## config.mk

```make
export PLATFORM = ihp-sg13g2
export DESIGN_NAME = wb_regfile_flat
export DESIGN_NICKNAME = d
export VERILOG_FILES = /design/src/rtl/wb_regfile_if.sv /design/src/rtl/wb_regfile.sv /design/src/flat_wrapper.sv
export SDC_FILE = /design/constraint.sdc
export NUM_CORES = 2
export LEC_CHECK = 0
export BUFFER_PORTS_ARGS = -buffer_cell sg13g2_buf_2
export CORE_MARGIN = 20
export CORE_UTILIZATION = 60
export DETAILED_ROUTE_END_ITERATION = 12
export GPL_TIMING_DRIVEN = 0
export PLACE_DENSITY = 0.8
export SETUP_SLACK_MARGIN = 0.5
export SLEW_MARGIN = 20
export SYNTH_ARGS = -nofsm -noshare
export SYNTH_HDL_FRONTEND = slang
export SYNTH_SLANG_ARGS = --single-unit
```

## constraint.sdc

```tcl
create_clock -name clk -period 3.4 [get_ports clk]
set_input_delay 0.34 -clock clk [delete_from_list [all_inputs] [get_ports clk]]
set_output_delay 0.34 -clock clk [all_outputs]
set_load 0.01 [all_outputs]
```

## src/rtl/wb_regfile_if.sv

```systemverilog
// Write-back / register-file bus: MEM/WB write-back inputs, decode-stage read ports
// and the debug status outputs, grouped so the pipeline stages connect through one port.
interface wb_regfile_if #(
  parameter int DATA_W = 32,
  parameter int CNT_W  = 32,
  parameter int IDX_W  = 5
);
  logic              MemtoReg;
  logic              RegWrite;
  logic [IDX_W-1:0]  wn;
  logic [DATA_W-1:0] rd_data;
  logic [DATA_W-1:0] Muxout;
  logic [IDX_W-1:0]  rn1;
  logic [IDX_W-1:0]  rn2;
  logic [DATA_W-1:0] rdata1;
  logic [DATA_W-1:0] rdata2;
  logic [DATA_W-1:0] wb_data;
  logic              wb_valid;
  logic [CNT_W-1:0]  wb_count;

  modport master (
    output MemtoReg, RegWrite, wn, rd_data, Muxout, rn1, rn2,
    input  rdata1, rdata2, wb_data, wb_valid, wb_count
  );

  modport slave (
    input  MemtoReg, RegWrite, wn, rd_data, Muxout, rn1, rn2,
    output rdata1, rdata2, wb_data, wb_valid, wb_count
  );
endinterface

```

## src/rtl/wb_regfile.sv

```systemverilog
// Write-back stage plus GPR file: selects load/ALU data, commits it to a register file
// with r0 hard-wired to zero, and serves two bypassed combinational read ports.
module wb_regfile #(
  parameter int DATA_W = 32,
  parameter int NREG   = 32,
  parameter int CNT_W  = 32
) (
  input  logic          clk,
  input  logic          rst_n,
  wb_regfile_if.slave   bus
);

  logic [DATA_W-1:0] r_gpr [NREG];
  logic              r_wb_valid;
  logic [CNT_W-1:0]  r_wb_count;

  logic [DATA_W-1:0] w_wb_data;
  logic              w_commit;
  logic [DATA_W-1:0] w_rdata1;
  logic [DATA_W-1:0] w_rdata2;

  assign w_wb_data = bus.MemtoReg ? bus.rd_data : bus.Muxout;
  assign w_commit  = bus.RegWrite && (bus.wn != '0);

  // Bypass gives write-before-read: a reader of the register being written sees the new
  // value this cycle. Gating with w_commit also keeps wn/data don't-care when RegWrite=0.
  always_comb begin
    // NOTE: default assigned first so every path drives the output -- no latch inferred.
    w_rdata1 = r_gpr[bus.rn1];
    if (bus.rn1 == '0)
      w_rdata1 = '0;
    else if (w_commit && (bus.wn == bus.rn1))
      w_rdata1 = w_wb_data;
  end

  always_comb begin
    w_rdata2 = r_gpr[bus.rn2];
    if (bus.rn2 == '0)
      w_rdata2 = '0;
    else if (w_commit && (bus.wn == bus.rn2))
      w_rdata2 = w_wb_data;
  end

  always_ff @(posedge clk or negedge rst_n) begin
    if (!rst_n) begin
      // NOTE: the GPR array is built from flops and must read zero after reset, so it is
      // cleared here; a RAM-based file could not be reset this way.
      for (int i = 0; i < NREG; i++)
        r_gpr[i] <= '0;
      r_wb_valid <= 1'b0;
      r_wb_count <= '0;
    end else begin
      // NOTE: non-blocking assignments keep every register updating from pre-edge values.
      if (w_commit) begin
        r_gpr[bus.wn] <= w_wb_data;
        r_wb_count    <= r_wb_count + CNT_W'(1);
      end
      r_wb_valid <= w_commit;
    end
  end

  assign bus.wb_data  = w_wb_data;
  assign bus.rdata1   = w_rdata1;
  assign bus.rdata2   = w_rdata2;
  assign bus.wb_valid = r_wb_valid;
  assign bus.wb_count = r_wb_count;

endmodule

```

## src/flat_wrapper.sv

```systemverilog
// flat-port wrapper written by rule: the top's interface ports become plain ports
module wb_regfile_flat 
#(
  parameter int DATA_W = 32,
  parameter int NREG   = 32,
  parameter int CNT_W  = 32
)
  (clk, rst_n, bus_MemtoReg, bus_RegWrite, bus_wn, bus_rd_data, bus_Muxout, bus_rn1, bus_rn2, bus_rdata1, bus_rdata2, bus_wb_data, bus_wb_valid, bus_wb_count);
  wb_regfile_if #(.DATA_W(DATA_W), .CNT_W(CNT_W), .IDX_W(5)) bus_i ();
  input  logic clk;
  input  logic rst_n;
  input wire logic [$bits(bus_i.MemtoReg)-1:0] bus_MemtoReg;
  input wire logic [$bits(bus_i.RegWrite)-1:0] bus_RegWrite;
  input wire logic [$bits(bus_i.wn)-1:0] bus_wn;
  input wire logic [$bits(bus_i.rd_data)-1:0] bus_rd_data;
  input wire logic [$bits(bus_i.Muxout)-1:0] bus_Muxout;
  input wire logic [$bits(bus_i.rn1)-1:0] bus_rn1;
  input wire logic [$bits(bus_i.rn2)-1:0] bus_rn2;
  output wire logic [$bits(bus_i.rdata1)-1:0] bus_rdata1;
  output wire logic [$bits(bus_i.rdata2)-1:0] bus_rdata2;
  output wire logic [$bits(bus_i.wb_data)-1:0] bus_wb_data;
  output wire logic [$bits(bus_i.wb_valid)-1:0] bus_wb_valid;
  output wire logic [$bits(bus_i.wb_count)-1:0] bus_wb_count;
  assign bus_i.MemtoReg = bus_MemtoReg;
  assign bus_i.RegWrite = bus_RegWrite;
  assign bus_i.wn = bus_wn;
  assign bus_i.rd_data = bus_rd_data;
  assign bus_i.Muxout = bus_Muxout;
  assign bus_i.rn1 = bus_rn1;
  assign bus_i.rn2 = bus_rn2;
  assign bus_rdata1 = bus_i.rdata1;
  assign bus_rdata2 = bus_i.rdata2;
  assign bus_wb_data = bus_i.wb_data;
  assign bus_wb_valid = bus_i.wb_valid;
  assign bus_wb_count = bus_i.wb_count;
  wb_regfile #(.DATA_W(DATA_W), .NREG(NREG), .CNT_W(CNT_W)) u_core (.clk(clk), .rst_n(rst_n), .bus(bus_i));
endmodule
```

## ihp-sg13g2_excerpts/config.mk

```make
# Some lines of ihp-sg13g2/config.mk
# A value set with ?= is a default, which the design's own settings replace.
export DONT_USE_CELLS += \
sg13g2_lgcp_1 \
sg13g2_sighold \
sg13g2_slgcp_1 \
sg13g2_dfrbp_2
export IO_PLACER_V ?= Metal2
export IO_PLACER_H ?= Metal3
export MIN_ROUTING_LAYER    ?= Metal2
export MAX_ROUTING_LAYER    ?= Metal5
```

## ihp-sg13g2_excerpts/tech.lef

```lef
# Some lines of ihp-sg13g2/lef/sg13g2_tech.lef
LAYER Metal1
  TYPE ROUTING ;
  DIRECTION HORIZONTAL ;
  PITCH 0.42 ;
  WIDTH 0.16 ;
END Metal1
LAYER Metal2
  TYPE ROUTING ;
  DIRECTION VERTICAL ;
  PITCH 0.48 ;
  WIDTH 0.20 ;
END Metal2
LAYER Metal3
  TYPE ROUTING ;
  DIRECTION HORIZONTAL ;
  PITCH 0.42 ;
  WIDTH 0.20 ;
END Metal3
LAYER Metal4
  TYPE ROUTING ;
  DIRECTION VERTICAL ;
  PITCH 0.48 ;
  WIDTH 0.20 ;
END Metal4
LAYER Metal5
  TYPE ROUTING ;
  DIRECTION HORIZONTAL ;
  PITCH 0.42 ;
  WIDTH 0.20 ;
END Metal5
# Some lines of ihp-sg13g2/lef/sg13g2_stdcell.lef
SITE CoreSite
  CLASS CORE ;
  SIZE 0.48 BY 3.78 ;
END CoreSite
```

## ihp-sg13g2_excerpts/setRC.tcl

```tcl
# Some lines of ihp-sg13g2/setRC.tcl
# kohm/um and pF/um, for estimates until the routed wires are extracted.
set_layer_rc -layer Metal2 -resistance 2.53519E-03 -capacitance 1.69121E-04
set_layer_rc -layer Metal3 -resistance 1.54329E-03 -capacitance 1.82832E-04
set_layer_rc -layer Metal4 -resistance 6.31424E-04 -capacitance 1.66454E-04
set_layer_rc -layer Metal5 -resistance 6.84051E-04 -capacitance 8.57431E-05
set_wire_rc -signal -resistance 2.07259E-03 -capacitance 1.73072E-04
set_wire_rc -clock -resistance 2.48603E-03 -capacitance 1.44812E-04
```

## ihp-sg13g2_excerpts/cells.lib

```liberty
/* An excerpt, not the whole library; the values are those that the flow read. It holds, for a
   selection of cell families, the type with the most total area after synthesis. It also covers
   part of the worst setup path after synthesis. Delay tables are given for some arcs of that path,
   cut to the rows and columns near its slews and loads. Where several tables fit an arc's edges,
   the slowest sets its delay; tables that set no delay on this path are left out. Everything else
   is left out. */
/* ihp-sg13g2/lib/sg13g2_stdcell_typ_1p20V_25C.lib */
library (sg13g2_stdcell_typ_1p20V_25C) {
  delay_model : table_lookup;
  capacitive_load_unit (1,pf);
  leakage_power_unit : "1pW";
  time_unit : "1ns";
  voltage_unit : "1V";
  nom_temperature : 25;
  nom_voltage : 1.2;
  operating_conditions (sg13g2_stdcell_typ_1p20V_25C) {
    process : 1;
    temperature : 25;
    voltage : 1.2;
  }
  lu_table_template (TIMING_DELAY_7x7ds1) {
    variable_1 : input_net_transition;
    variable_2 : total_output_net_capacitance;
  }
  cell (sg13g2_a21oi_1) {
    area : 9.072;
    cell_leakage_power : 114.477;
    pin (Y) {
      direction : "output";
      function : "!((A1*A2)+B1)";
    }
    pin (A1) {
      direction : "input";
      capacitance : 0.00301392;
    }
    pin (A2) {
      direction : "input";
      capacitance : 0.00304949;
    }
    pin (B1) {
      direction : "input";
      capacitance : 0.00287829;
    }
  }
  cell (sg13g2_a22oi_1) {
    area : 10.8486;
    pin (Y) {
      direction : "output";
      function : "!((A1*A2)+(B1*B2))";
      timing () {
        related_pin : "B1";
        timing_sense : negative_unate;
        timing_type : combinational;
        when : "(A1 * !A2)";
        cell_rise (TIMING_DELAY_7x7ds1) {
          index_1 ("0.0186, 0.0966, 0.174");
          index_2 ("0.001, 0.0234");
          values ( \
            "0.0570122, 0.189285", \
            "0.0875936, 0.225227", \
            "0.108453, 0.259634" \
          );
        }
      }
    }
    pin (A1) {
      direction : "input";
      capacitance : 0.00310361;
    }
    pin (A2) {
      direction : "input";
      capacitance : 0.00309569;
    }
    pin (B1) {
      direction : "input";
      capacitance : 0.00303787;
    }
    pin (B2) {
      direction : "input";
      capacitance : 0.00301539;
    }
  }
  cell (sg13g2_buf_4) {
    area : 14.5152;
    pin (X) {
      direction : "output";
      function : "A";
      timing () {
        related_pin : "A";
        timing_sense : positive_unate;
        timing_type : combinational;
        cell_rise (TIMING_DELAY_7x7ds1) {
          index_1 ("0.0186, 0.0966, 0.174");
          index_2 ("0.001, 0.0936, 0.156");
          values ( \
            "0.0708627, 0.146472, 0.190494", \
            "0.112562, 0.189354, 0.233147", \
            "0.142069, 0.221334, 0.264958" \
          );
        }
      }
    }
    pin (A) {
      direction : "input";
      capacitance : 0.00370215;
    }
  }
  cell (sg13g2_buf_8) {
    area : 23.5872;
    pin (X) {
      direction : "output";
      function : "A";
      timing () {
        related_pin : "A";
        timing_sense : positive_unate;
        timing_type : combinational;
        cell_rise (TIMING_DELAY_7x7ds1) {
          index_1 ("0.0186, 0.0966");
          index_2 ("0.001, 0.1872");
          values ( \
            "0.0558704, 0.128711", \
            "0.0936785, 0.167695" \
          );
        }
      }
    }
    pin (A) {
      direction : "input";
      capacitance : 0.00856578;
    }
  }
  cell (sg13g2_dfrbpq_1) {
    area : 48.9888;
    cell_leakage_power : 510.516;
    pin (Q) {
      direction : "output";
      function : "IQ";
    }
    pin (CLK) {
      direction : "input";
      capacitance : 0.00276968;
    }
    pin (D) {
      direction : "input";
      capacitance : 0.00141962;
    }
    pin (RESET_B) {
      direction : "input";
      capacitance : 0.00508666;
    }
    ff (IQ,IQN) {
      clear : "RESET_B'";
      clocked_on : "CLK";
      next_state : "D";
    }
  }
  cell (sg13g2_mux4_1) {
    area : 38.1024;
    cell_leakage_power : 464.975;
    pin (X) {
      direction : "output";
      function : "(A0*(!S0*!S1))+(A1*(S0*!S1))+(A2*(!S0*S1))+(A3*(S0*S1))";
      timing () {
        related_pin : "S0";
        timing_sense : negative_unate;
        timing_type : combinational;
        when : "(A2 * !A3 * S1)";
        cell_fall (TIMING_DELAY_7x7ds1) {
          index_1 ("0.0966, 0.174");
          index_2 ("0.001, 0.0234");
          values ( \
            "0.234428, 0.315231", \
            "0.259685, 0.3404" \
          );
        }
      }
    }
    pin (A0) {
      direction : "input";
      capacitance : 0.0027824;
    }
    pin (A1) {
      direction : "input";
      capacitance : 0.00275974;
    }
    pin (A2) {
      direction : "input";
      capacitance : 0.00278105;
    }
    pin (A3) {
      direction : "input";
      capacitance : 0.00284281;
    }
    pin (S0) {
      direction : "input";
      capacitance : 0.00824878;
    }
    pin (S1) {
      direction : "input";
      capacitance : 0.00501805;
    }
  }
  cell (sg13g2_nand3_1) {
    area : 9.072;
    pin (Y) {
      direction : "output";
      function : "!(A*B*C)";
      timing () {
        related_pin : "C";
        timing_sense : negative_unate;
        timing_type : combinational;
        cell_fall (TIMING_DELAY_7x7ds1) {
          index_1 ("0.0186, 0.0966");
          index_2 ("0.001, 0.0234");
          values ( \
            "0.0571511, 0.192513", \
            "0.0828929, 0.223763" \
          );
        }
      }
    }
    pin (A) {
      direction : "input";
      capacitance : 0.00287977;
    }
    pin (B) {
      direction : "input";
      capacitance : 0.00300949;
    }
    pin (C) {
      direction : "input";
      capacitance : 0.00297917;
    }
  }
  cell (sg13g2_nor2_1) {
    area : 7.2576;
    cell_leakage_power : 82.9235;
    pin (Y) {
      direction : "output";
      function : "!(A+B)";
    }
    pin (A) {
      direction : "input";
      capacitance : 0.00304068;
    }
    pin (B) {
      direction : "input";
      capacitance : 0.00291906;
    }
  }
}
```

Use of the excerpt's cells after synthesis
instances and area
  library cell                   count  area (µm²)
  dfrbpq_1                       1025   50213.5
  mux4_1                         436    16612.6
  a21oi_1                        724    6568.1
  nor2_1                         680    4935.2
  buf_8                          135    3184.3
  buf_4                          215    3120.8
  a22oi_1                        76     824.5
  nand3_1                        29     263.1
  types not in the excerpt (29)  1982   18441.6
  total                          5302   104163.6

Cell delays on the worst setup path before layout
No wires, ideal clock.

launch
  path kind = input to output
  arrival at the input port = 0.3400 ns

arc by arc
  library cell  arc      edges         input slew (ns)  output load (pF)  arc delay (ns)
  buf_8         A to X   rise to rise  0.0000           0.0405            0.0622
  buf_8         A to X   rise to rise  0.0327           0.0610            0.0862
  buf_8         A to X   rise to rise  0.0439           0.0923            0.1040
  buf_4         A to X   rise to rise  0.0593           0.0983            0.1722
  mux4_1        S0 to X  rise to fall  0.1119           0.0029            0.2463
  a22oi_1       B1 to Y  fall to rise  0.0387           0.0031            0.0774
  nand3_1       C to Y   rise to fall  0.0691           0.0027            0.0845
  a21o_1        A1 to X  fall to fall  0.0662           0.0100            0.1360

at the end point
  arrival time = 1.3089 ns
  required time = 3.0600 ns
  path slack = 1.7511 ns

==> results_dict.tcl <==
set metrics [dict create \
    crit_fanout 8 \
    synth_cells 5302 \
    arrival_ps 2700 \
    netSwitchingFraction_pct 22.8 \
    synth-simple-area-share_pct 12.3 \
    gr-total-overflow 0 \
    place_ws_ps -791 \
    wl_metal4_microns 81100 \
    ys_seq_area_share_pct 48.2 \
    power_density_nw_per_um2 326 \
    netlist_area_sq_um 104000 \
    core.rowCount 109 \
    antenna_found_initial 4 \
    placed_cell_area_sq_um 111000 \
    startpoint_type "input port" \
    cap_violations 0 \
    rr_startpoint "u_core.bus.wb_count[2]" \
    fin_ws_ps 356 \
    endpoint_kind "primary output" \
    well_tap_count 0 \
    hp-class "input port to register" \
    maxSlewHeadroom_pct 68.7 \
    switchingPower_w 0.00892 \
    synth-xor-area-share_pct 0.585 \
    dieArea_sq_um 209000 \
    reg2regPathDepth 10 \
    die_w_microns 457 \
    cp-endpoint "bus_rdata1[30]" \
    worstPathRequired_ps 3060 \
    period_share_pct 89.5 \
    timing.fmax_mhz 329 \
    drt_iter0_drc 8966 \
    hold_violations 0 \
    fin_crit_ps 3040 \
    status "finished with violations" \
    p_leak_nw 4280 \
    syn2layout_area_growth_pct 14.9 \
    clkTransAtPathRegs_ps 20 \
    core_area_sq_um 171000 \
    internal-power_w 0.0301 \
    synth_compound_area_share_pct 12.9 \
    clock-skew-final_ps 2.36 \
    r2r_slack_ps 1910 \
    first_pass_iters 6 \
    fin_util_pct 69.8 \
    cts_tree "done" \
    worst_pin_slew_ps 784 \
    ys_warn_count 1 \
    regToRegEndpoint "u_core.bus.wb_count[28]" \
    cts_hold_buf 0 \
    finalSetupTns_ps 0 \
    cp-startpoint "bus_rn1[0]" \
    wl_metal3_microns 168000 \
    criticalPathCategory "input port to primary output" \
    synth_top_area_share_pct 48.2 \
    synth.distinct_cells 37 \
    dp_hpwl_microns 323000 \
    synthesis.nets 5385 \
    final_common_cell "dfrbpq_1" \
    cts_buffers 178 \
    synthMuxAreaShare_pct 17.5 \
    drc 0 \
    drive_gt1_share_pct 15.7 \
    grt_max_degree 17 \
    pwr-share-seq_pct 54.1 \
    fin_area_sq_um 120000 \
    cts.sinks 1025 \
    combinationalPowerShare_pct 15.8 \
    port_buffers 195 \
    vias 56890 \
    die_h_microns 457 \
    most-common-layout-cells "dfrbpq_1, a21oi_1, buf_1" \
    avgRoutedWirePerCell_microns 63.2 \
    synth_comb_area_leader "multiplexers" \
    cts.path.max_buffers 4 \
    initial_core_util_pct 60.8 \
    gr-usage-all-layers_pct 24.1 \
    wl_metal2_microns 137000 \
    synth.avg_cell_area_sq_um 19.6 \
    netlist_top_cells_area "dfrbpq_1, mux4_1, a21oi_1, nor2_1, o21ai_1" \
    rsz0062_at_grt "false" \
    cts-root-buf "buf_16" \
    vdd.ir_drop.worst_uv 7390 \
    yosysTopAreaCell "dfrbpq_1" \
    ant_nets 0 \
    vias_per_cell 8.91 \
    violations "fanout limit" \
    ys.flop_type "dfrbpq_1" \
    drv_fanout 3 \
    finalSetupViolations 0 \
    synth_seq_cells 1025 \
    finalMaxSlewViolations 0 \
    cts_setup_buffers 0 \
    grt_pass1_vias 51498 \
    htreeDepth 5 \
    pin_count 212 \
    finalNetCount 6462 \
    p_clk_share_pct 30.1 \
    hold_slack_ps 280 \
    drt-total-wl_microns 403000 \
    grt_pass1_wl_microns 532000 \
    routabilityCongestion 0.645 \
    worstSkewPairLatency_ps 410 \
    fillers 7136 \
]
## Yosys cell counts, types with 2 or more instances
| master | number |
|---|---|
| or2_1 | 29 |
| nor3_2 | 2 |
| nor4_2 | 4 |
| a21o_1 | 34 |
| buf_4 | 215 |
| inv_1 | 50 |
| a221oi_1 | 63 |
| nor2_1 | 680 |
| nor4_1 | 37 |
| mux4_1 | 436 |
| mux2_1 | 88 |
| buf_2 | 147 |
| dfrbpq_1 | 1025 |
| buf_1 | 121 |
| or4_1 | 8 |
| xor2_1 | 10 |
| and3_1 | 5 |
| nand3_1 | 29 |
| buf_8 | 135 |
| nand2_1 | 491 |
| a21oi_1 | 724 |
| nand2b_1 | 128 |
| and2_1 | 58 |
| o21ai_1 | 522 |
| nand3b_1 | 4 |
| xnor2_1 | 32 |
| or3_1 | 2 |
| nor3_1 | 16 |
| nor2b_1 | 110 |
| inv_2 | 3 |
| nand4_1 | 13 |
| a22oi_1 | 76 |
## worst max-delay path, cell delays in order
cell and delay (ps):
buf_4 80, buf_8 80, buf_4 170, buf_8 140, buf_2 300, buf_4 210, buf_1 500, mux4_1 220
nand2b_1 150, and4_1 130, a22oi_1 210, buf_2 160
## metal layers
layer	vias up	GRT usage (%)	part of all wire, %
Metal5	-	2.65	4.3
Metal4	1042	11.4	20
Metal3	6696	36.8	42
Metal2	26827	47.2	34
Metal1	22325	-	-
## kinds of logic (layout without fill, tap and decap cells)
group	Yosys count	count (layout)
and+or+nand+nor	1621	1621
other	0	5
AOI/OAI and AO/OA	1419	1419
muxes	524	524
buffers and inverters	671	1749
xor gates and xnor gates	42	42
DFF	1025	1025
## worst min path at each step
stage               cells past startpoint                       to               startpoint  slack, ps
floorplan                               2        u_core.r_gpr[802]        u_core.r_gpr[802]        270
global placement                        1  u_core.bus.wb_count[31]  u_core.bus.wb_count[31]        270
detailed placement                      1  u_core.bus.wb_count[31]  u_core.bus.wb_count[31]        280
CTS                                     4        u_core.r_gpr[985]          bus_rd_data[25]        200
global route                            4        u_core.r_gpr[962]           bus_rd_data[2]        220
finish                                  4        u_core.r_gpr[985]          bus_rd_data[25]        280
## state kept, by name (all words and copies together), names as in the netlist
signal	flops
u_core.bus.wb_count	32
u_core.bus.wb_valid	1
u_core.r_gpr	992
## cell type report
class / instances / area (sq um) / area share (%)
inverters: 53 / 294 / 0.246
plain buffers: 618 / 8530 / 7.12
multi-input cells: 3606 / 45200 / 37.8
clock buffers: 180 / 8160 / 6.82
flip-flops and latches: 1025 / 50200 / 41.9
clock inverters: 1 / 5.44 / 0.00455
repair buffers: 897 / 7270 / 6.07
diodes: 5 / 27.2 / 0.0227
## timing repair
item,in CTS,in global routing
gates resized for setup,124,33
pin swaps,12,12
endpoints found under the setup margin,64,36
endpoints found under the hold margin,0,0
## power groups by stage
stage | sequential (W) | clock [W] | combinational [W]
2_1_floorplan | 0.0206 | 0 | 0.00369
3_3_place_gp | 0.0218 | 0 | 0.00529
3_5_place_dp | 0.0211 | 0 | 0.00581
4_1_cts | 0.0210 | 0.0115 | 0.00589
5_1_grt | 0.0212 | 0.0119 | 0.00636
6_report | 0.0211 | 0.0118 | 0.00616
## per-stage QoR
step | cells | power [W]
after floorplan | 5302 | 0.0242
after global placement | 5497 | 0.0271
after detailed placement | 6199 | 0.0269
after CTS | 6380 | 0.0383
after global routing | 6384 | 0.0395
final | 6385 | 0.0390
Power figures use the tool's default switching activity.
